--- src/rtl/cpu_pkg.sv ---
// Shared fetch-side types: address/data widths, fetch FSM states, buffer entry.
// Latency: n/a (types and constants only).
// Backpressure: n/a.
package cpu_pkg;
  localparam int ADDR_W = 16;
  localparam int DATA_W = 32;

  typedef enum logic [1:0] {
    IDLE = 2'd0,
    RUN  = 2'd1,
    DONE = 2'd2
  } fetch_state_t;

  typedef struct packed {
    logic [ADDR_W-1:0] pc;
    logic [DATA_W-1:0] instr;
  } fetch_entry_t;
endpackage

--- src/rtl/inst_fetch_if.sv ---
// Fetch bus: instruction-memory read port plus the decode valid/ready handshake.
// Latency: n/a (wires only); mem_data answers mem_addr in the same cycle.
// Backpressure: ir_ready from the decode side stalls the instruction stream.
interface inst_fetch_if;
  import cpu_pkg::*;

  logic [ADDR_W-1:0] mem_addr;
  logic [DATA_W-1:0] mem_data;
  logic              ir_valid;
  logic              ir_ready;
  logic [DATA_W-1:0] ir_out;
  logic [ADDR_W-1:0] pc_out;

  // Fetch unit side.
  modport master (
    output mem_addr, ir_valid, ir_out, pc_out,
    input  mem_data, ir_ready
  );

  // Memory + decode side.
  modport slave (
    input  mem_addr, ir_valid, ir_out, pc_out,
    output mem_data, ir_ready
  );
endinterface

--- src/rtl/inst_fetch_buf.sv ---
// Two-entry instruction buffer of {pc, instr} with push, pop and flush.
// Latency: a pushed entry is visible at head one cycle after the push edge.
// Backpressure: caller must not push when full unless popping the same cycle.
module fetch_buf
  import cpu_pkg::*;
(
  input  logic         clk,
  input  logic         reset,
  input  logic         push,
  input  fetch_entry_t push_dat,
  input  logic         pop,
  input  logic         flush,
  output logic [1:0]   count,
  output fetch_entry_t head
);

  fetch_entry_t ent0;
  fetch_entry_t ent1;
  logic [1:0]   cnt;

  // Shift-register storage: ent0 is always the head, ent1 the second slot.
  always_ff @(posedge clk) begin
    if (!reset) begin
      cnt  <= 2'd0;
      ent0 <= '0;
      ent1 <= '0;
    end else if (flush) begin
      cnt <= 2'd0;
    end else begin
      case ({push, pop})
        2'b10: begin
          if (cnt == 2'd0) ent0 <= push_dat;
          else             ent1 <= push_dat;
          cnt <= cnt + 2'd1;
        end
        2'b01: begin
          ent0 <= ent1;
          cnt  <= cnt - 2'd1;
        end
        2'b11: begin
          if (cnt == 2'd1) begin
            ent0 <= push_dat;
          end else begin
            ent0 <= ent1;
            ent1 <= push_dat;
          end
        end
        default: ;
      endcase
    end
  end

  assign count = cnt;
  assign head  = ent0;

endmodule

--- src/rtl/inst_fetch.sv ---
// Instruction fetch: PC + FSM drive instruction memory, buffer feeds decode.
// Latency: start/redirect at edge t -> instruction valid after edge t+1; 1/cycle steady.
// Backpressure: full buffer with ir_ready low freezes pc, buffer and mem_addr.
module inst_fetch
  import cpu_pkg::*;
#(
  parameter int DEPTH = 256  // widths ADDR_W/DATA_W come from cpu_pkg
) (
  input  logic              clk,
  input  logic              reset,
  input  logic              start,
  input  logic [ADDR_W-1:0] start_pc,
  input  logic              redirect,
  input  logic [ADDR_W-1:0] redirect_pc,
  inst_fetch_if.master      bus,
  output logic              halted
);

  localparam logic [ADDR_W-1:0] LIMIT = ADDR_W'(DEPTH);
  localparam logic [ADDR_W-1:0] LAST  = ADDR_W'(DEPTH - 1);

  fetch_state_t      state, state_nxt;
  logic [ADDR_W-1:0] pc, pc_nxt;
  logic              push, pop, flush;
  logic [1:0]        count, cnt_nxt;
  fetch_entry_t      head;
  fetch_entry_t      push_dat;

  assign pop      = bus.ir_valid & bus.ir_ready;
  assign push_dat = '{pc: pc, instr: bus.mem_data};

  fetch_buf u_buf (
    .clk      (clk),
    .reset    (reset),
    .push     (push),
    .push_dat (push_dat),
    .pop      (pop),
    .flush    (flush),
    .count    (count),
    .head     (head)
  );

  // Next state, next pc and buffer controls. Targets at or past DEPTH park
  // pc at DEPTH so it never runs beyond the end of memory.
  always_comb begin
    state_nxt = state;
    pc_nxt    = pc;
    push      = 1'b0;
    flush     = 1'b0;
    case (state)
      IDLE: begin
        if (start) begin
          pc_nxt    = (start_pc >= LIMIT) ? LIMIT : start_pc;
          state_nxt = (start_pc >= LIMIT) ? DONE : RUN;
        end
      end
      RUN: begin
        if (redirect) begin
          flush     = 1'b1;
          pc_nxt    = (redirect_pc >= LIMIT) ? LIMIT : redirect_pc;
          state_nxt = (redirect_pc >= LIMIT) ? DONE : RUN;
        end else if (count != 2'd2 || pop) begin
          push   = 1'b1;
          pc_nxt = pc + ADDR_W'(1);
          if (pc == LAST) state_nxt = DONE;
        end
      end
      DONE: begin
        if (redirect) begin
          flush     = 1'b1;
          pc_nxt    = (redirect_pc >= LIMIT) ? LIMIT : redirect_pc;
          state_nxt = (redirect_pc >= LIMIT) ? DONE : RUN;
        end
      end
      default: state_nxt = IDLE;
    endcase

    cnt_nxt = count;
    if (flush)             cnt_nxt = 2'd0;
    else if (push && !pop) cnt_nxt = count + 2'd1;
    else if (pop && !push) cnt_nxt = count - 2'd1;
  end

  // State, pc and halted registers; halted tracks the post-edge state/count.
  always_ff @(posedge clk) begin
    if (!reset) begin
      state  <= IDLE;
      pc     <= '0;
      halted <= 1'b0;
    end else begin
      state  <= state_nxt;
      pc     <= pc_nxt;
      halted <= (state_nxt == DONE) && (cnt_nxt == 2'd0);
    end
  end

  assign bus.mem_addr = pc;
  assign bus.ir_valid = (count != 2'd0);
  assign bus.ir_out   = head.instr;
  assign bus.pc_out   = head.pc;

endmodule

--- src/flat_wrapper.sv ---
// flat-port wrapper written by rule: the top's interface ports become plain ports
module inst_fetch_flat import cpu_pkg::*;
#(
  parameter int DEPTH = 256                                           
)
  (clk, reset, start, start_pc, redirect, redirect_pc, halted, bus_mem_addr, bus_ir_valid, bus_ir_out, bus_pc_out, bus_mem_data, bus_ir_ready);
  inst_fetch_if bus_i ();
  input  logic clk;
  input  logic reset;
  input  logic start;
  input  logic [ADDR_W-1:0] start_pc;
  input  logic redirect;
  input  logic [ADDR_W-1:0] redirect_pc;
  output logic halted;
  output wire logic [$bits(bus_i.mem_addr)-1:0] bus_mem_addr;
  output wire logic [$bits(bus_i.ir_valid)-1:0] bus_ir_valid;
  output wire logic [$bits(bus_i.ir_out)-1:0] bus_ir_out;
  output wire logic [$bits(bus_i.pc_out)-1:0] bus_pc_out;
  input wire logic [$bits(bus_i.mem_data)-1:0] bus_mem_data;
  input wire logic [$bits(bus_i.ir_ready)-1:0] bus_ir_ready;
  assign bus_mem_addr = bus_i.mem_addr;
  assign bus_ir_valid = bus_i.ir_valid;
  assign bus_ir_out = bus_i.ir_out;
  assign bus_pc_out = bus_i.pc_out;
  assign bus_i.mem_data = bus_mem_data;
  assign bus_i.ir_ready = bus_ir_ready;
  inst_fetch #(.DEPTH(DEPTH)) u_core (.clk(clk), .reset(reset), .start(start), .start_pc(start_pc), .redirect(redirect), .redirect_pc(redirect_pc), .bus(bus_i), .halted(halted));
endmodule
--- config.mk ---
export PLATFORM = ihp-sg13g2
export DESIGN_NAME = inst_fetch_flat
export DESIGN_NICKNAME = d
export VERILOG_FILES = /design/src/rtl/cpu_pkg.sv /design/src/rtl/inst_fetch_if.sv /design/src/rtl/inst_fetch_buf.sv /design/src/rtl/inst_fetch.sv /design/src/flat_wrapper.sv
export SDC_FILE = /design/constraint.sdc
export NUM_CORES = 1
export LEC_CHECK = 0
export BUFFER_PORTS_ARGS = -buffer_cell sg13g2_buf_2
export CAP_MARGIN = 15
export CELL_PAD_IN_SITES_DETAIL_PLACEMENT = 0
export CELL_PAD_IN_SITES_GLOBAL_PLACEMENT = 2
export CORE_ASPECT_RATIO = 1.4
export CORE_MARGIN = 30
export CORE_UTILIZATION = 34
export CTS_BUF_LIST = sg13g2_buf_16
export CTS_CLUSTER_SIZE = 7
export DETAILED_ROUTE_END_ITERATION = 6
export PLACE_DENSITY_LB_ADDON = 0.3
export SYNTH_ARGS = -nofsm -noshare
export SYNTH_HDL_FRONTEND = slang
export SYNTH_SLANG_ARGS = --single-unit
--- constraint.sdc ---
create_clock -name clk -period 1.1 [get_ports clk]
set_input_delay 0.055 -clock clk [delete_from_list [all_inputs] [get_ports clk]]
set_output_delay 0.055 -clock clk [all_outputs]
set_load 0.01 [all_outputs]
==> impl_summary.log <==
INFO  metric run_status = finished with violations
INFO  metric failed_checks = max-fanout violations, negative setup slack
INFO  metric crit_path_top_delay_cell = sg13g2_dfrbpq_2
INFO  metric timing.final.crit_share = 1.04
INFO  metric grt_pass1_vias = approximately 6300
INFO  metric synth.yosys.seq_area_share = 0.509
INFO  metric grt_first_pass_wirelength = around 43000 µm
INFO  metric cp_data_required_time = 1.26 ns
INFO  metric post-route-min-period = approximately 1.1 ns
INFO  metric worstPathArrival = approximately 1.3 ns
INFO  metric grt_max_degree = 17
INFO  metric track_usage = 0.0643
INFO  metric cts_tree = built
INFO  metric mappedNetlistArea = 0.0113 mm²
INFO  metric ys_warn_count = 1
INFO  metric port_buffers = 134
INFO  metric fin_worst_skew = 0.00630 ns
INFO  metric cap_violations = 0
INFO  metric vias = between 5000 and 6000
INFO  metric final.fill_count = between 1500 and 2000
INFO  metric floorplan.die.height = between 200 and 300 µm
INFO  metric finalWirelength = 28900 µm
INFO  metric intPower = between 0.01 and 0.015 W
INFO  metric die_outline_width = between 200 and 250 µm
INFO  metric dominantRegCellSynth = sg13g2_dfrbpq_1
INFO  metric htree_num_levels = 5
INFO  metric timing.final.max_slew_violations = 0
INFO  metric avgRoutedWirePerCell = about 27 µm
INFO  metric power.leakage = 1060 nW
INFO  metric end_kind = register
INFO  metric crit_buf_inv = 3
INFO  metric floorplan.die_area = about 0.059 mm²
INFO  metric switchingPower = 0.00303 W
INFO  metric final_layout_size_suffix_gt1_frac = 0.341
INFO  metric path_cells = nand2b_2, buf_2, nor2_2, nand2b_2, buf_8, buf_16, mux2_1, and2_1
INFO  metric rsz0062_at_grt = yes
INFO  metric antenna_found_initial = 0
INFO  metric power.share.switching = 0.184
INFO  metric initial_core_utilization = 0.348
INFO  metric tritoncts_num_sinks = about 120
INFO  metric share_seq_of_total_power = 0.379
INFO  metric antenna_violating_nets_post_route = 0
INFO  metric avgViaCountPerCell = 5.37
INFO  metric wl_metal3 = about 12000 µm
INFO  metric std_cell_rows = 56
INFO  metric worstPathMaxFanout = 8
INFO  metric maximum_buffer_depth_of_the_clock_tree = 3
INFO  metric avgSynthCellArea = roughly 18 µm²
INFO  metric timing.max_slew.rel_slack = 0.923
INFO  metric synth.top_cells.by_count = sg13g2_dfrbpq_1 (117), sg13g2_a21oi_1 (110), sg13g2_o21ai_1 (72)
INFO  metric number_of_setup_violations_in_the_final_report = approximately 90
INFO  metric place_ws = -0.0800 ns
INFO  metric cell_type_with_the_highest_occurrence_count_on_the_critical_path = sg13g2_nand2b_2
INFO  metric worst_hold_path_type = primary input to register
INFO  metric timing_worst_setup_path_type = register to register
INFO  metric grt_remaining_overflow = 0
INFO  metric drt-pass1-iter-count = 5
INFO  metric final.setup.worst_slack = -0.0454 ns
INFO  metric finalWeightedCongestion = 0.547
INFO  metric synth_top_cell_area_share = 0.509
INFO  metric diodes = 0
INFO  metric placed_area = 0.0141 mm²
INFO  metric place.detailed.hpwl = 21900 µm
INFO  metric comb_power_share = 0.101
INFO  metric max_stage_delay = ~0.2 ns
INFO  metric synth.area.top_cells = sg13g2_dfrbpq_1 (51%), sg13g2_a21oi_1 (8.9%), sg13g2_mux2_1 (8.2%)
INFO  metric syn2layout_area_growth = 60.3%
INFO  metric syn-instance-count = about 640
INFO  metric startpoint_type = register
INFO  metric tns = -1.98 ns
INFO  metric root_buffer = sg13g2_buf_16
INFO  metric fin_nets = approximately 1100
INFO  metric power = approximately 0.016 W
INFO  metric maxClockFrequency = just under 900 MHz
INFO  metric power_share_of_the_clock_group = 0.521
INFO  metric ys_seq_elements = 117
INFO  metric top_cell_family_by_delay_on_the_critical_path = simple AND/OR/NAND/NOR gates
INFO  metric boundaryPins = between 100 and 150
INFO  metric yosysMostFrequentCell = sg13g2_dfrbpq_1
INFO  metric tritoncts.num_buffers = around 50
INFO  metric max-vdd-ir-drop = about 18 mV
INFO  metric power_density = a little over 900 mW/mm²
INFO  metric num_tap_cells = 0
INFO  metric clock_transition_at_path_regs = 0.02 ns
INFO  metric netlist-cell-type-count = 35
INFO  metric design.core.area = roughly 0.032 mm²
INFO  metric fanout_violations = 1
INFO  metric synth.largest_area_cell = sg13g2_dfrbpq_1
INFO  metric timing_worst_slew_pin_value = 0.193 ns
INFO  metric clk_latency = between 0.2 and 0.3 ns
INFO  metric final_cell_area = ~0.018 mm²
INFO  metric residual_drc = 0
INFO  metric detailedRoute.firstIterationViolations = 260
INFO  metric timing.hold.ws = around 0.036 ns
INFO  metric metal4WireLength = 261 µm
INFO  metric detail_route.wirelength.metal2 = roughly 16000 µm
INFO  metric hold_viol = 0
-- placed cells by master (no fill, tap or decap), types with 13 or more instances in the layout --
| master | instances |
|---|---|
| sg13g2_nand3_1 | 13 |
| sg13g2_a21oi_1 | 64 |
| sg13g2_buf_2 | 156 |
| sg13g2_buf_16 | 60 |
| sg13g2_buf_1 | 79 |
| sg13g2_dfrbpq_1 | 109 |
| sg13g2_dlygate4sd3_1 | 33 |
| sg13g2_mux2_1 | 51 |
| sg13g2_a21oi_2 | 47 |
| sg13g2_and2_1 | 62 |
| sg13g2_inv_1 | 26 |
| sg13g2_buf_8 | 33 |
| sg13g2_nand2_2 | 31 |
| sg13g2_tiehi | 117 |
| sg13g2_o21ai_1 | 72 |
| sg13g2_nand2_1 | 35 |
-- metal layers --
| layer | GRT usage | share of wire | up-vias |
|---|---|---|---|
| Metal3 | 0.101 | 0.43 | 73 |
| Metal2 | 0.161 | 0.56 | 2647 |
| Metal5 | 0 | 0 | - |
| Metal4 | 0 | 0.0090 | 0 |
| Metal1 | - | - | 3123 |
-- flip-flops by register name, summed over array words and instances (netlist names) --
name / flops
u_core.bus.mem_addr: 16
u_core.halted: 1
u_core.state: 2
u_core.u_buf.count: 2
u_core.u_buf.ent1: 48
u_core.u_buf.head: 48
-- power by group through the flow --
stage	registers (W)	clock network, W	logic [W]
final	0.00623	0.00857	0.00165
after global routing	0.00624	0.00889	0.00180
after CTS	0.00623	0.00865	0.00147
after detailed placement	0.00626	0	0.00134
after global placement	0.00625	0	0.00133
after floorplan	0.00627	0	0.000647
-- worst reg2reg max path, stage delays in order (launching register included) --
cell and delay, ns:
sg13g2_dfrbpq_2 0.20, sg13g2_nand2b_2 0.13, sg13g2_buf_2 0.10, sg13g2_nor2_2 0.07, sg13g2_nand2b_2 0.09, sg13g2_buf_8 0.12
sg13g2_buf_16 0.09, sg13g2_mux2_1 0.13, sg13g2_and2_1 0.09
-- final timing paths --
kind	slack [ns]	start	cells after the start	to
max reg2reg	-0.05	u_core.state[1]$_SDFF_PN0_	8	u_core.u_buf.ent1[3]$_SDFFE_PN0P_
min reg2reg	0.29	u_core.u_buf.ent1[33]$_SDFFE_PN0P_	2	u_core.u_buf.head[33]$_SDFFE_PN0P_
min	0.04	redirect_pc[3]	3	u_core.bus.mem_addr[3]$_SDFFE_PN0P_
max	-0.05	u_core.state[1]$_SDFF_PN0_	8	u_core.u_buf.ent1[3]$_SDFFE_PN0P_
-- cell type report --
cell class	instances	area [µm²]	share of cell area
sequential	117	5750	0.318
clock inverter	12	65.3	0.00362
clock buffer	49	2220	0.123
inverter	15	83.5	0.00462
timing repair buffer	322	3950	0.219
multi-input combinational	456	5140	0.285
tie	117	849	0.0470
-- logic make-up after synthesis --
| logic type | count (synthesis) | share of synthesized area |
|---|---|---|
| flops | 117 | 0.509 |
| other cells | 1 | 0.000644 |
| simple gates | 198 | 0.160 |
| mux | 51 | 0.0822 |
| buf+inv | 68 | 0.0730 |
| xor+xnor | 3 | 0.00387 |
| compound gates | 204 | 0.172 |
-- through the flow --
step                      instances  utilization
after floorplan                 758            -
after global placement          966        0.435
after detailed placement        966        0.435
after CTS                      1074        0.532
after global routing           1088        0.557
final                          1088        0.557
-- what timing repair did --
item / CTS / global route
cloned: 0 / 0
pin swaps: 15 / 47
setup buffers: 14 / 15
setup endpoints to repair: 102 / 118
hold endpoints to repair: 33 / 0
hold buffers: 33 / 0
resized for setup: 32 / 118
Note: power is estimated with default switching activity, not from simulation.
